`src/rtl/seg7_scan_sched_if.sv`:
```
// Signal bundle between the digit datapath/board side and the 7-segment scan scheduler.
// The master drives digit values, enable and decoded segments; the slave is the scheduler.
interface seg7_scan_sched_if #(
  parameter int N_DIGITS = 4
);
  logic                    en;
  logic [4*N_DIGITS-1:0]   digits;
  logic [6:0]              seg_raw;
  logic [3:0]              bcd_sel;
  logic [6:0]              shuchu;
  logic [N_DIGITS-1:0]     an_n;
  logic                    frame_done;

  modport master (
    output en, digits, seg_raw,
    input  bcd_sel, shuchu, an_n, frame_done
  );

  modport slave (
    input  en, digits, seg_raw,
    output bcd_sel, shuchu, an_n, frame_done
  );
endinterface

```
`src/rtl/seg7_scan_sched.sv`:
```
// Multiplexes one shared BCD7 decoder and segment bus across N_DIGITS common-anode digits.
// Optional leading-zero suppression is enabled by defining LZ_SUPPRESS_EN.
module seg7_scan_sched #(
  parameter int N_DIGITS    = 4,
  parameter int TICK_DIV    = 1000,
  parameter int SHOW_TICKS  = 4,
  parameter int BLANK_TICKS = 1
) (
  input  logic             clk,
  input  logic             reset,
  seg7_scan_sched_if.slave bus
);
  localparam int IW   = $clog2(N_DIGITS);
  localparam int PW   = $clog2(TICK_DIV + 1);
  localparam int TMAX = (SHOW_TICKS > BLANK_TICKS) ? SHOW_TICKS : BLANK_TICKS;
  localparam int TW   = $clog2(TMAX + 1);

  localparam logic [PW-1:0] PRESC_LAST = PW'(TICK_DIV - 1);
  localparam logic [TW-1:0] SHOW_LAST  = TW'(SHOW_TICKS - 1);
  localparam logic [TW-1:0] BLANK_LAST = TW'((BLANK_TICKS > 0) ? BLANK_TICKS - 1 : 0);
  localparam logic [IW-1:0] IDX_LAST   = IW'(N_DIGITS - 1);

  typedef enum logic [1:0] {S_IDLE, S_BLANK, S_SHOW} state_t;

  state_t                  state_q, state_d;
  logic [IW-1:0]           idx_q, idx_d, idx_nx;
  logic [PW-1:0]           presc_q, presc_d;
  logic [TW-1:0]           tcnt_q, tcnt_d;
  logic [4*N_DIGITS-1:0]   snap_q, snap_d;
  logic [3:0]              bcd_q, bcd_d;
  logic [N_DIGITS-1:0]     an_q, an_d;
  logic                    fd_q, fd_d;
  logic                    tick;
  logic                    suppress;
  logic [3:0]              snap_dig [N_DIGITS];

  for (genvar gi = 0; gi < N_DIGITS; gi++) begin : g_dig
    assign snap_dig[gi] = snap_q[4*gi +: 4];
  end

  function automatic logic [N_DIGITS-1:0] an_sel(input logic [IW-1:0] i);
    an_sel = ~(N_DIGITS'(1) << i);
  endfunction

`ifdef LZ_SUPPRESS_EN
  // A digit is blanked while it and every more significant digit are zero.
  logic [N_DIGITS-1:0] lz;
  always_comb begin
    logic run;
    lz  = '0;
    run = 1'b1;
    for (int i = N_DIGITS - 1; i >= 1; i--) begin
      run   = run && (snap_dig[i] == 4'd0);
      lz[i] = run;
    end
  end
  assign suppress = lz[idx_q];
`else
  assign suppress = 1'b0;
`endif

  assign tick = (state_q != S_IDLE) && (presc_q == PRESC_LAST);

  always_comb begin
    state_d = state_q;
    idx_d   = idx_q;
    idx_nx  = idx_q;
    presc_d = presc_q;
    tcnt_d  = tcnt_q;
    snap_d  = snap_q;
    bcd_d   = bcd_q;
    an_d    = an_q;
    fd_d    = 1'b0;
    if (!bus.en) begin
      state_d = S_IDLE;
      an_d    = '1;
      presc_d = '0;
      tcnt_d  = '0;
    end else begin
      case (state_q)
        S_IDLE: begin
          snap_d  = bus.digits;
          idx_d   = '0;
          bcd_d   = bus.digits[3:0];
          presc_d = '0;
          tcnt_d  = '0;
          if (BLANK_TICKS == 0) begin
            state_d = S_SHOW;
            an_d    = an_sel('0);
          end else begin
            state_d = S_BLANK;
            an_d    = '1;
          end
        end
        S_BLANK: begin
          presc_d = tick ? '0 : presc_q + PW'(1);
          if (tick) begin
            if (tcnt_q == BLANK_LAST) begin
              state_d = S_SHOW;
              tcnt_d  = '0;
              an_d    = an_sel(idx_q);
            end else begin
              tcnt_d = tcnt_q + TW'(1);
            end
          end
        end
        S_SHOW: begin
          presc_d = tick ? '0 : presc_q + PW'(1);
          if (tick) begin
            if (tcnt_q == SHOW_LAST) begin
              tcnt_d = '0;
              // Frame wrap re-samples the inputs so the next frame is coherent.
              if (idx_q == IDX_LAST) begin
                idx_nx = '0;
                snap_d = bus.digits;
                fd_d   = 1'b1;
                bcd_d  = bus.digits[3:0];
              end else begin
                idx_nx = idx_q + IW'(1);
                bcd_d  = snap_dig[idx_nx];
              end
              idx_d = idx_nx;
              if (BLANK_TICKS == 0) begin
                state_d = S_SHOW;
                an_d    = an_sel(idx_nx);
              end else begin
                state_d = S_BLANK;
                an_d    = '1;
              end
            end else begin
              tcnt_d = tcnt_q + TW'(1);
            end
          end
        end
        default: begin
          state_d = S_IDLE;
          an_d    = '1;
        end
      endcase
    end
  end

  always_ff @(posedge clk or negedge reset) begin
    if (!reset) begin
      state_q <= S_IDLE;
      idx_q   <= '0;
      presc_q <= '0;
      tcnt_q  <= '0;
      snap_q  <= '0;
      bcd_q   <= '0;
      an_q    <= '1;
      fd_q    <= 1'b0;
    end else begin
      state_q <= state_d;
      idx_q   <= idx_d;
      presc_q <= presc_d;
      tcnt_q  <= tcnt_d;
      snap_q  <= snap_d;
      bcd_q   <= bcd_d;
      an_q    <= an_d;
      fd_q    <= fd_d;
    end
  end

  assign bus.bcd_sel    = bcd_q;
  assign bus.an_n       = an_q;
  assign bus.frame_done = fd_q;
  assign bus.shuchu     = (state_q == S_SHOW && !suppress) ? ~bus.seg_raw : 7'h7F;
endmodule
```
`src/flat_wrapper.sv`:
```
// flat-port wrapper written by rule: the top's interface ports become plain ports
module seg7_scan_sched_flat 
#(
  parameter int N_DIGITS    = 4,
  parameter int TICK_DIV    = 1000,
  parameter int SHOW_TICKS  = 4,
  parameter int BLANK_TICKS = 1
)
  (clk, reset, bus_en, bus_digits, bus_seg_raw, bus_bcd_sel, bus_shuchu, bus_an_n, bus_frame_done);
  seg7_scan_sched_if #(.N_DIGITS(N_DIGITS)) bus_i ();
  input  logic clk;
  input  logic reset;
  input wire logic [$bits(bus_i.en)-1:0] bus_en;
  input wire logic [$bits(bus_i.digits)-1:0] bus_digits;
  input wire logic [$bits(bus_i.seg_raw)-1:0] bus_seg_raw;
  output wire logic [$bits(bus_i.bcd_sel)-1:0] bus_bcd_sel;
  output wire logic [$bits(bus_i.shuchu)-1:0] bus_shuchu;
  output wire logic [$bits(bus_i.an_n)-1:0] bus_an_n;
  output wire logic [$bits(bus_i.frame_done)-1:0] bus_frame_done;
  assign bus_i.en = bus_en;
  assign bus_i.digits = bus_digits;
  assign bus_i.seg_raw = bus_seg_raw;
  assign bus_bcd_sel = bus_i.bcd_sel;
  assign bus_shuchu = bus_i.shuchu;
  assign bus_an_n = bus_i.an_n;
  assign bus_frame_done = bus_i.frame_done;
  seg7_scan_sched #(.N_DIGITS(N_DIGITS), .TICK_DIV(TICK_DIV), .SHOW_TICKS(SHOW_TICKS), .BLANK_TICKS(BLANK_TICKS)) u_core (.clk(clk), .reset(reset), .bus(bus_i));
endmodule
```
`config.mk`:
```
export PLATFORM = ihp-sg13g2
export DESIGN_NAME = seg7_scan_sched_flat
export DESIGN_NICKNAME = d
export VERILOG_FILES = /design/src/rtl/seg7_scan_sched_if.sv /design/src/rtl/seg7_scan_sched.sv /design/src/flat_wrapper.sv
export SDC_FILE = /design/constraint.sdc
export NUM_CORES = 1
export LEC_CHECK = 0
export ABC_AREA = 1
export BUFFER_PORTS_ARGS = -buffer_cell sg13g2_buf_1
export CAP_MARGIN = 10
export CORE_ASPECT_RATIO = 0.5
export CORE_MARGIN = 17
export CORE_UTILIZATION = 45
export DETAILED_ROUTE_END_ITERATION = 12
export PLACE_DENSITY = 0.71
export SLEW_MARGIN = 20
export SYNTH_ARGS = -nofsm -noshare
export SYNTH_HDL_FRONTEND = slang
export SYNTH_SLANG_ARGS = --single-unit
```
`constraint.sdc`:
```
create_clock -name clk -period 1 [get_ports clk]
set_clock_uncertainty 0.05 [all_clocks]
set_input_delay 0.05 -clock clk [delete_from_list [all_inputs] [get_ports clk]]
set_output_delay 0.05 -clock clk [all_outputs]
set_load 0.01 [all_outputs]
```
==> impl_metrics.yaml, run 1 <==
yosys:
  syn_inst: 246
  yosysWarnings: 1
  synth_cell_types: 20
  avgSynthCellArea_um2: 14.24
  ys_ff_latch: 38
  syn_area_um2: 3504
  synthFlopType: "dfrbpq_1"
  yosysSeqAreaShare: 0.5313
  synth_nets: 272
cts:
  htreeDepth: 3
  cts_root_buffer: "buf_4"
  clk_latency_ps: 230
  cts_tree: "done"
  clk_path_buf_depth: 2
  clkTransAtPathRegs_ps: 40
  cts_made_buffers: 9
  cts_sinks: 38
finish:
  regArea_um2: 1865
  finalNonFillerCells: 393
  final_cell_mix: "buf_1 (91), nand2_2 (40), nand2_1 (39)"
  final_cell_area_um2: 5258
  nNetsFinal: 419
  post-route-util: 0.6993
  antenna-diode-count: 0
  area_growth_pct: 50.08
  multiInputGateArea_um2: 1686
  drive_gt1_frac: 0.2952
  final_common_cell: "buf_1"
  fillers: 348
setup_path:
  regToRegSetupSlack_ps: -170
  critical_path.max_stage_delay_ps: 190
  path_class: "flip-flop to flip-flop"
  reg2reg_to: "u_core.bus.an_n[3]$_DFFE_PN1P_"
  required_ps: 1060
  worstSetupEndpoint: "u_core.bus.an_n[3]$_DFFE_PN1P_"
  slowest_stage: "dfrbpq_2"
  cp-startpoint: "u_core.presc_q[3]$_DFFE_PN0P_"
  critical_path.max_fanout: 7
  cp-start-kind: "flip-flop"
  reg2regPathDepth: 10
  cp_data_arrival_time_ps: 1230
  end_kind: "flip-flop"
  reg2reg_from: "u_core.presc_q[3]$_DFFE_PN0P_"
  worstPathCellList: "inv_2 -> nand3_1 -> nor2_2 -> buf_1 -> nand2_2 -> o21ai_1 -> buf_2 -> nand2_2 -> nand2_1 -> nand2_1"
min_path:
  hp-class: "input port to flip-flop"
pwr:
  leakage_nw: 180.9
  p_per_area_nw_per_um2: 1049
  report.power.total_mw: 5.517
  peakVddDrop_mv: 15.74
floorplanning:
  coreArea_um2: 7519
  placementRows: 16
  dieWidth_um: 158.8
  ioPinCount: 42
  die_area_um2: 15310
  tap_cells: 0
  die_h_um: 96.40
  start_util: 0.4660
routing:
  wl_um: 7763
  ant_nets: 0
  drt_pre_antenna_iters: 4
  viasPerCell: 5.323
  drc_errors: 0
  vias: 2092
  first_iter_violations: 151
  wl_per_cell_um: 19.75
status:
  status: "complete, but fails checks"
  violations: "setup timing"
job:
  maxCapViolCount: 0
place:
  io_buffers: 41
  dp_cells: 355
  dpl_cell_area_um2: 4405
  dp_hpwl_um: 5536
  gp_congestion: 0.4872
sta:
  worstMarginPinSlew_ps: 258.2
  final-hold-violation-count: 0
  setup_ws_ps: -165.2
  rsz0062_at_grt: "true"
  drv_slew: 0
  slew_headroom: 0.8970
  finalCritPeriodShare: 1.165
  drv_fanout: 0
  fin_crit_ps: 1165
  setup_viol: 42
  fmax_mhz: 858.2
  hold_slack_ps: 23.12
grt:
  grt_overflow: 0
  antenna_found_initial: 0
  grt_first_pass_wirelength_um: 11920
  grt_max_degree: 9
  track_usage: 0.06771
  first_global_vias: 1980
cell families (layout without fill, tap and decap cells):
family	Yosys count	after routing	share of synthesized area
simple gates	153	153	0.3553
compound gates	22	22	0.05697
flops	38	38	0.5313
buf+inv	33	180	0.05645
registers in the layout, indices dropped and copies added (netlist names):
register and flops:
u_core.snap_q 12, u_core.tcnt_q 3, u_core.presc_q 10, u_core.idx_q 2
u_core.bus.frame_done 1, u_core.bus.an_n 4, u_core.bus.bcd_sel 4, u_core.state_q 2
cell type report:
type                       instances  share of cell area
inverter                          28             0.03589
sequential                        38              0.3547
clock inverter                     2            0.002070
timing repair buffer             141              0.2619
multi-input combinational        175              0.3206
clock buffer                       9             0.02484
where the power goes:
| part | switching, mW | internal (mW) | total [mW] |
|---|---|---|---|
| logic | 1.02 | 0.938 | 1.96 |
| registers | 0.185 | 2.69 | 2.87 |
| clock network | 0.346 | 0.335 | 0.682 |
worst max-delay path, delay by kind of cell, from the launching register on:
kind	cells	cell delay [ps]
buf+inv	3	260
flops	1	190
simple gates	6	450
compound gates	1	110
metal layers:
metal	global-route usage	vias to the layer above	wire length [um]
Metal1	-	1127	-
Metal3	0.09724	50	2862
Metal2	0.1867	913	4667
Metal5	0	-	22
Metal4	0	2	210
synth_stat cells (2+ instances only):
cell type / count / share of area
dfrbpq_1: 38 / 0.53
nand2b_1: 2 / 0.0052
nor2_1: 26 / 0.054
o21ai_1: 15 / 0.039
nor3_1: 10 / 0.026
nand2_2: 2 / 0.0062
nand3_1: 13 / 0.034
nor2b_1: 2 / 0.0052
nand2_1: 77 / 0.16
nand4_1: 16 / 0.050
a21oi_1: 7 / 0.018
buf_1: 3 / 0.0062
inv_1: 28 / 0.044
worst min-delay path by stage:
stage              startpoint                           endpoint  slack (ps)  cells past startpoint
2_1_floorplan  bus_seg_raw[0]                      bus_shuchu[0]          90                      1
3_3_place_gp   bus_digits[14]      u_core.snap_q[14]$_DFFE_PN0P_         170                      3
3_5_place_dp   bus_digits[14]      u_core.snap_q[14]$_DFFE_PN0P_         170                      3
4_1_cts         bus_digits[3]  u_core.bus.bcd_sel[3]$_DFFE_PN0P_           4                      3
5_1_grt         bus_digits[1]  u_core.bus.bcd_sel[1]$_DFFE_PN0P_          10                      3
6_report        bus_digits[1]  u_core.bus.bcd_sel[1]$_DFFE_PN0P_          20                      3
timing repair:
item,in CTS,in global routing
pin swaps,15,15
gates resized for setup,51,38
setup buffers,12,5
hold buffers,14,1
hold endpoints to repair,14,1
setup endpoints to repair,41,45
stage by stage:
| step | setup TNS, ps | worst slack, ps |
|---|---|---|
| 2_1_floorplan | -936.1 | -52.48 |
| 6_report | -3750 | -165.2 |
| 3_3_place_gp | -2714 | -121.6 |
| 5_1_grt | -6916 | -249.9 |
| 3_5_place_dp | -3169 | -132.4 |
| 4_1_cts | -3168 | -112.4 |
(Power assumes the default switching activity.)
==> run 2, diff against run 1 <==
--- a/config.mk
+++ b/config.mk
@@ -7,12 +7,14 @@
 export LEC_CHECK = 0
 export ABC_AREA = 1
 export BUFFER_PORTS_ARGS = -buffer_cell sg13g2_buf_1
-export CAP_MARGIN = 10
+export CAP_MARGIN = 30
+export CELL_PAD_IN_SITES_DETAIL_PLACEMENT = 0
+export CELL_PAD_IN_SITES_GLOBAL_PLACEMENT = 1
 export CORE_ASPECT_RATIO = 0.5
 export CORE_MARGIN = 17
-export CORE_UTILIZATION = 45
+export CORE_UTILIZATION = 38
 export DETAILED_ROUTE_END_ITERATION = 12
-export PLACE_DENSITY = 0.71
+export PLACE_DENSITY_LB_ADDON = 0.1
 export SLEW_MARGIN = 20
 export SYNTH_ARGS = -nofsm -noshare
 export SYNTH_HDL_FRONTEND = slang
==> constraint.sdc (replaced) <==
create_clock -name clk -period 1 [get_ports clk]
set_clock_uncertainty 0.05 [all_clocks]
set_input_delay 0.2 -clock clk [delete_from_list [all_inputs] [get_ports clk]]
set_output_delay 0.2 -clock clk [all_outputs]
set_load 0.01 [all_outputs]
==> impl_metrics.yaml, run 2 (same netlist as run 1, synthesis figures left out) <==
routing:
  drt_pre_antenna_iters: 4
  viasPerCell: 5.154
  ant_nets: 0
  wl_um: 7455
  wl_per_cell_um: 19.41
  first_iter_violations: 89
  vias: 1979
  drc_errors: 0
setup_path:
  reg2reg_from: "u_core.presc_q[1]$_DFFE_PN0P_"
  path_class: "flip-flop to output port"
  cp-startpoint: "u_core.state_q[0]$_DFFE_PN0P_"
  critical_path.max_fanout: 8
  end_kind: "output port"
  cp_data_arrival_time_ps: 910
  required_ps: 750
  cp-start-kind: "flip-flop"
sta:
  slew_headroom: 0.9061
  rsz0062_at_grt: "true"
  setup_ws_ps: -159.1
  worstMarginPinSlew_ps: 235.5
  finalCritPeriodShare: 1.159
  final-hold-violation-count: 0
  setup_tns_ps: -5116
  drv_slew: 0
  fin_crit_ps: 1159
  setup_viol: 41
  fmax_mhz: 862.8
  drv_fanout: 0
floorplanning:
  start_util: 0.4028
  die_h_um: 101.9
  dieWidth_um: 169.8
  die_area_um2: 17300
  coreArea_um2: 8698
  ioPinCount: 42
  placementRows: 17
  tap_cells: 0
pwr:
  internal_power_mw: 4.052
  leakage_nw: 249.3
  p_per_area_nw_per_um2: 1098
  power_frac_seq: 0.512
  clockPowerShare: 0.125
  combPwrFrac: 0.364
  switching_share: 0.2784
  p_sw_mw: 1.563
  peakVddDrop_mv: 28.17
status:
  violations: "setup timing"
  status: "complete, but fails checks"
cts:
  clk_latency_ps: 230
  cts_made_buffers: 9
  htreeDepth: 3
  cts_tree: "done"
  clkTransAtPathRegs_ps: 40
  hold_buffers: 0
  cts_sinks: 38
  clk_path_buf_depth: 2
  cts_root_buffer: "buf_4"
finish:
  multiInputGateArea_um2: 1651
  final_common_cell: "buf_1"
  drive_gt1_frac: 0.2839
  biggestRegsByFlops: "u_core.snap_q: 12 flops, u_core.presc_q: 10 flops"
  fillers: 506
  post-route-util: 0.5878
  largest-register: "u_core.snap_q"
  antenna-diode-count: 0
  nNetsFinal: 410
  regArea_um2: 1869
  area_growth_pct: 45.93
  largest_reg_flops: 12
  final_cell_mix: "buf_1 (98), nand2_1 (41), nand2_2 (38)"
min_path:
  holdCritStartpoint: "bus_digits[9]"
  hp-class: "input port to flip-flop"
grt:
  antenna_found_initial: 0
  first_global_vias: 2107
  grt_overflow: 0
  grt_max_degree: 9
  grt_first_pass_wirelength_um: 12290
  track_usage: 0.06260
place:
  gp_congestion: 0.5001
  dp_hpwl_um: 5605
  io_buffers: 41
job:
  maxCapViolCount: 0
[run 2: critical path, cell delays in order, from the launching register on]
cell and delay (ps):
dfrbpq_2 200, buf_2 80, inv_2 30, nand2_2 60, buf_8 90, inv_8 30
buf_16 70, nand2_2 40, buf_2 90
[run 2: final timing paths]
kind | end | slack [ps] | cells after the start
setup / recovery | bus_shuchu[3] | -160 | 8
hold / removal | u_core.snap_q[9]$_DFFE_PN0P_ | 90 | 3
setup reg to reg | u_core.snap_q[12]$_DFFE_PN0P_ | -160 | 9
hold reg to reg | u_core.snap_q[9]$_DFFE_PN0P_ | 240 | 2
max in group asynchronous | u_core.snap_q[7]$_DFFE_PN0P_ | 390 | 2
min in group asynchronous | u_core.snap_q[10]$_DFFE_PN0P_ | 200 | 1
[run 2: layout make-up]
class / instances / area share
flip-flops and latches: 38 / 0.3655
clock inverters: 2 / 0.002129
clock buffers: 9 / 0.02555
inverters: 28 / 0.03513
multi-input cells: 175 / 0.3229
repair buffers: 132 / 0.2488
[run 2: per-layer routing]
layer   global-route usage  part of all wire  vias up  wire (um)
Metal5                   0                 0        -          0
Metal4                   0             0.023        0        172
Metal3              0.1016              0.42       31       3135
Metal2              0.1547              0.56      839       4147
Metal1                   -                 -     1109          -
[run 2: stage by stage]
stage	cell area (um^2)	hold slack [ps]	setup slack (ps)	power (mW)	std cells
2_1_floorplan	3549	215.6	-52.48	3.682	246
3_3_place_gp	4456	226.7	-139.4	4.357	353
3_5_place_dp	4456	228.7	-151.6	4.390	353
4_1_cts	4854	74.61	-166.1	5.336	377
5_1_grt	5113	58.09	-279.5	5.989	384
6_report	5113	90.22	-159.1	5.616	384
[run 2: power groups by stage]
| stage | clock, mW | combinational, mW | sequential [mW] |
|---|---|---|---|
| 2_1_floorplan | 0 | 0.820 | 2.86 |
| 3_3_place_gp | 0 | 1.49 | 2.86 |
| 3_5_place_dp | 0 | 1.52 | 2.87 |
| 4_1_cts | 0.727 | 1.75 | 2.86 |
| 5_1_grt | 0.797 | 2.28 | 2.91 |
| 6_report | 0.700 | 2.04 | 2.87 |
[run 2: what timing repair did]
item	CTS	global route
gates resized for setup	46	32
pin swaps	13	6
setup endpoints to repair	39	45
gates cloned	0	0
setup buffers	13	7
hold endpoints to repair	0	0
==> run 3, diff against run 2 <==
--- a/config.mk
+++ b/config.mk
@@ -13,6 +13,7 @@
 export CORE_ASPECT_RATIO = 0.5
 export CORE_MARGIN = 17
 export CORE_UTILIZATION = 38
+export CTS_BUF_LIST = sg13g2_buf_8 sg13g2_buf_16
 export DETAILED_ROUTE_END_ITERATION = 12
 export PLACE_DENSITY_LB_ADDON = 0.1
 export SLEW_MARGIN = 20
==> impl_metrics.yaml, run 3 (same netlist as run 1, synthesis figures left out) <==
sta:
  setup_viol: 42
  final-hold-violation-count: 0
  hold_slack_ps: 147.1
  slew_headroom: 0.9087
  setup_tns_ps: -5095
  setup_ws_ps: -207.2
  finalCritPeriodShare: 1.207
  drv_fanout: 0
  fmax_mhz: 828.3
  rsz0062_at_grt: "true"
  drv_slew: 0
  worstMarginPinSlew_ps: 228.9
  fin_crit_ps: 1207
setup_path:
  cp-startpoint: "u_core.presc_q[1]$_DFFE_PN0P_"
  cp-start-kind: "flip-flop"
  critical_path.max_stage_delay_ps: 190
  reg2reg_from: "u_core.presc_q[1]$_DFFE_PN0P_"
  path_class: "flip-flop to flip-flop"
  end_kind: "flip-flop"
  worstPathCellList: "nand3_1 -> nor2_2 -> nand3_1 -> buf_4 -> nand2_2 -> nand3_1 -> buf_2 -> nand2_1 -> nand2_1"
  cp_data_arrival_time_ps: 1220
  path_common_cell: "nand3_1"
  required_ps: 1010
  critical_path.max_fanout: 5
  slowest_stage: "dfrbpq_1"
cts:
  clkTransAtPathRegs_ps: 30
  cts_root_buffer: "buf_8"
  cts_sinks: 38
  hold_buffers: 0
  htreeDepth: 3
  cts_made_buffers: 9
  clk_path_buf_depth: 2
  clk_latency_ps: 170
  cts_tree: "done"
floorplanning:
  placementRows: 17
  dieWidth_um: 169.8
  die_area_um2: 17300
  tap_cells: 0
  coreArea_um2: 8698
  start_util: 0.4028
  die_h_um: 101.9
  ioPinCount: 42
min_path:
  hp-class: "input port to flip-flop"
  holdCritStartpoint: "bus_digits[6]"
job:
  maxCapViolCount: 0
routing:
  wirelength_metal2_um: 4442
  wl_um: 7791
  wl_per_cell_um: 20.24
  metal4_length_um: 117
  viasPerCell: 5.239
  vias: 2017
  wl_metal3_um: 3231
  drc_errors: 0
  first_iter_violations: 95
  ant_nets: 0
  drt_pre_antenna_iters: 4
pwr:
  leakage_nw: 248.3
  p_per_area_nw_per_um2: 1140
  peakVddDrop_mv: 11.13
status:
  status: "complete, but fails checks"
  violations: "setup timing"
grt:
  track_usage: 0.06420
  antenna_found_initial: 0
  grt_first_pass_wirelength_um: 12640
  grt_overflow: 0
  grt_max_degree: 9
  first_global_vias: 2146
finish:
  nNetsFinal: 411
  biggestRegsByFlops: "u_core.snap_q: 12 flops, u_core.presc_q: 10 flops"
  area_growth_pct: 48.37
  largest-register: "u_core.snap_q"
  final_common_cell: "buf_1"
  final_cell_mix: "buf_1 (98), nand2_2 (40), nand2_1 (39)"
  drive_gt1_frac: 0.2987
  antenna-diode-count: 0
  largest_reg_flops: 12
place:
  dp_hpwl_um: 5605
  gp_congestion: 0.5001
  io_buffers: 41
-- run 3: changes by cell type in the layout (fill, tap and decap cells not counted), moves of 2 or more --
cell      delta
buf_2        +3
dfrbpq_1     -2
nand2_1      -2
nand2_2      +2
dfrbpq_2     +2
buf_4       -10
buf_8        +8
-- run 3: final timing paths --
| path | slack, ps | depth (start not counted) | to |
|---|---|---|---|
| max | -210 | 9 | u_core.snap_q[8]$_DFFE_PN0P_ |
| min | 150 | 3 | u_core.snap_q[6]$_DFFE_PN0P_ |
| max reg2reg | -210 | 9 | u_core.snap_q[8]$_DFFE_PN0P_ |
| min reg2reg | 230 | 2 | u_core.snap_q[14]$_DFFE_PN0P_ |
| max in group asynchronous | 340 | 2 | u_core.snap_q[7]$_DFFE_PN0P_ |
| min in group asynchronous | 260 | 1 | u_core.snap_q[10]$_DFFE_PN0P_ |
-- run 3: power by group --
| part | total [mW] | internal (mW) | switching (mW) |
|---|---|---|---|
| Sequential | 2.88 | 2.70 | 0.178 |
| Clock | 1.08 | 0.666 | 0.416 |
| Combinational | 1.96 | 0.958 | 1.00 |
-- run 3: final cells by class --
type                       instances  area, um^2
sequential                        38        1872
timing repair buffer             133        1261
clock buffer                       9       212.3
multi-input combinational        175        1660
clock inverter                     2       10.89
inverter                          28       181.4
fill                             497        3500
-- run 3: stage by stage --
step	setup slack (ps)	util	power [mW]	instance area, um^2	cells
after floorplan	-52.48	-	3.682	3549	246
after global routing	-299.3	0.5976	6.292	5198	385
final	-207.2	0.5976	5.924	5198	385
after CTS	-157.3	0.5761	5.756	5011	379
after global placement	-139.4	0.5123	4.357	4456	353
after detailed placement	-151.6	0.5123	4.390	4456	353
-- run 3: worst max-delay path: cells and delay by family (launching register included) --
kind,cells,cell delay [ps]
and+or+nand+nor,7,600
DFF,1,190
buffers and inverters,2,260
-- run 3: repair_timing --
item	CTS	global route
setup endpoints to repair	39	45
resized for setup	57	27
setup buffers	17	8
pin swaps	19	8
-- run 3: per-layer routing --
metal	up-vias	part of all wire	global-route usage
Metal5	-	0	0
Metal3	24	0.41	0.1058
Metal2	878	0.57	0.1565
Metal4	0	0.015	0
Metal1	1115	-	-
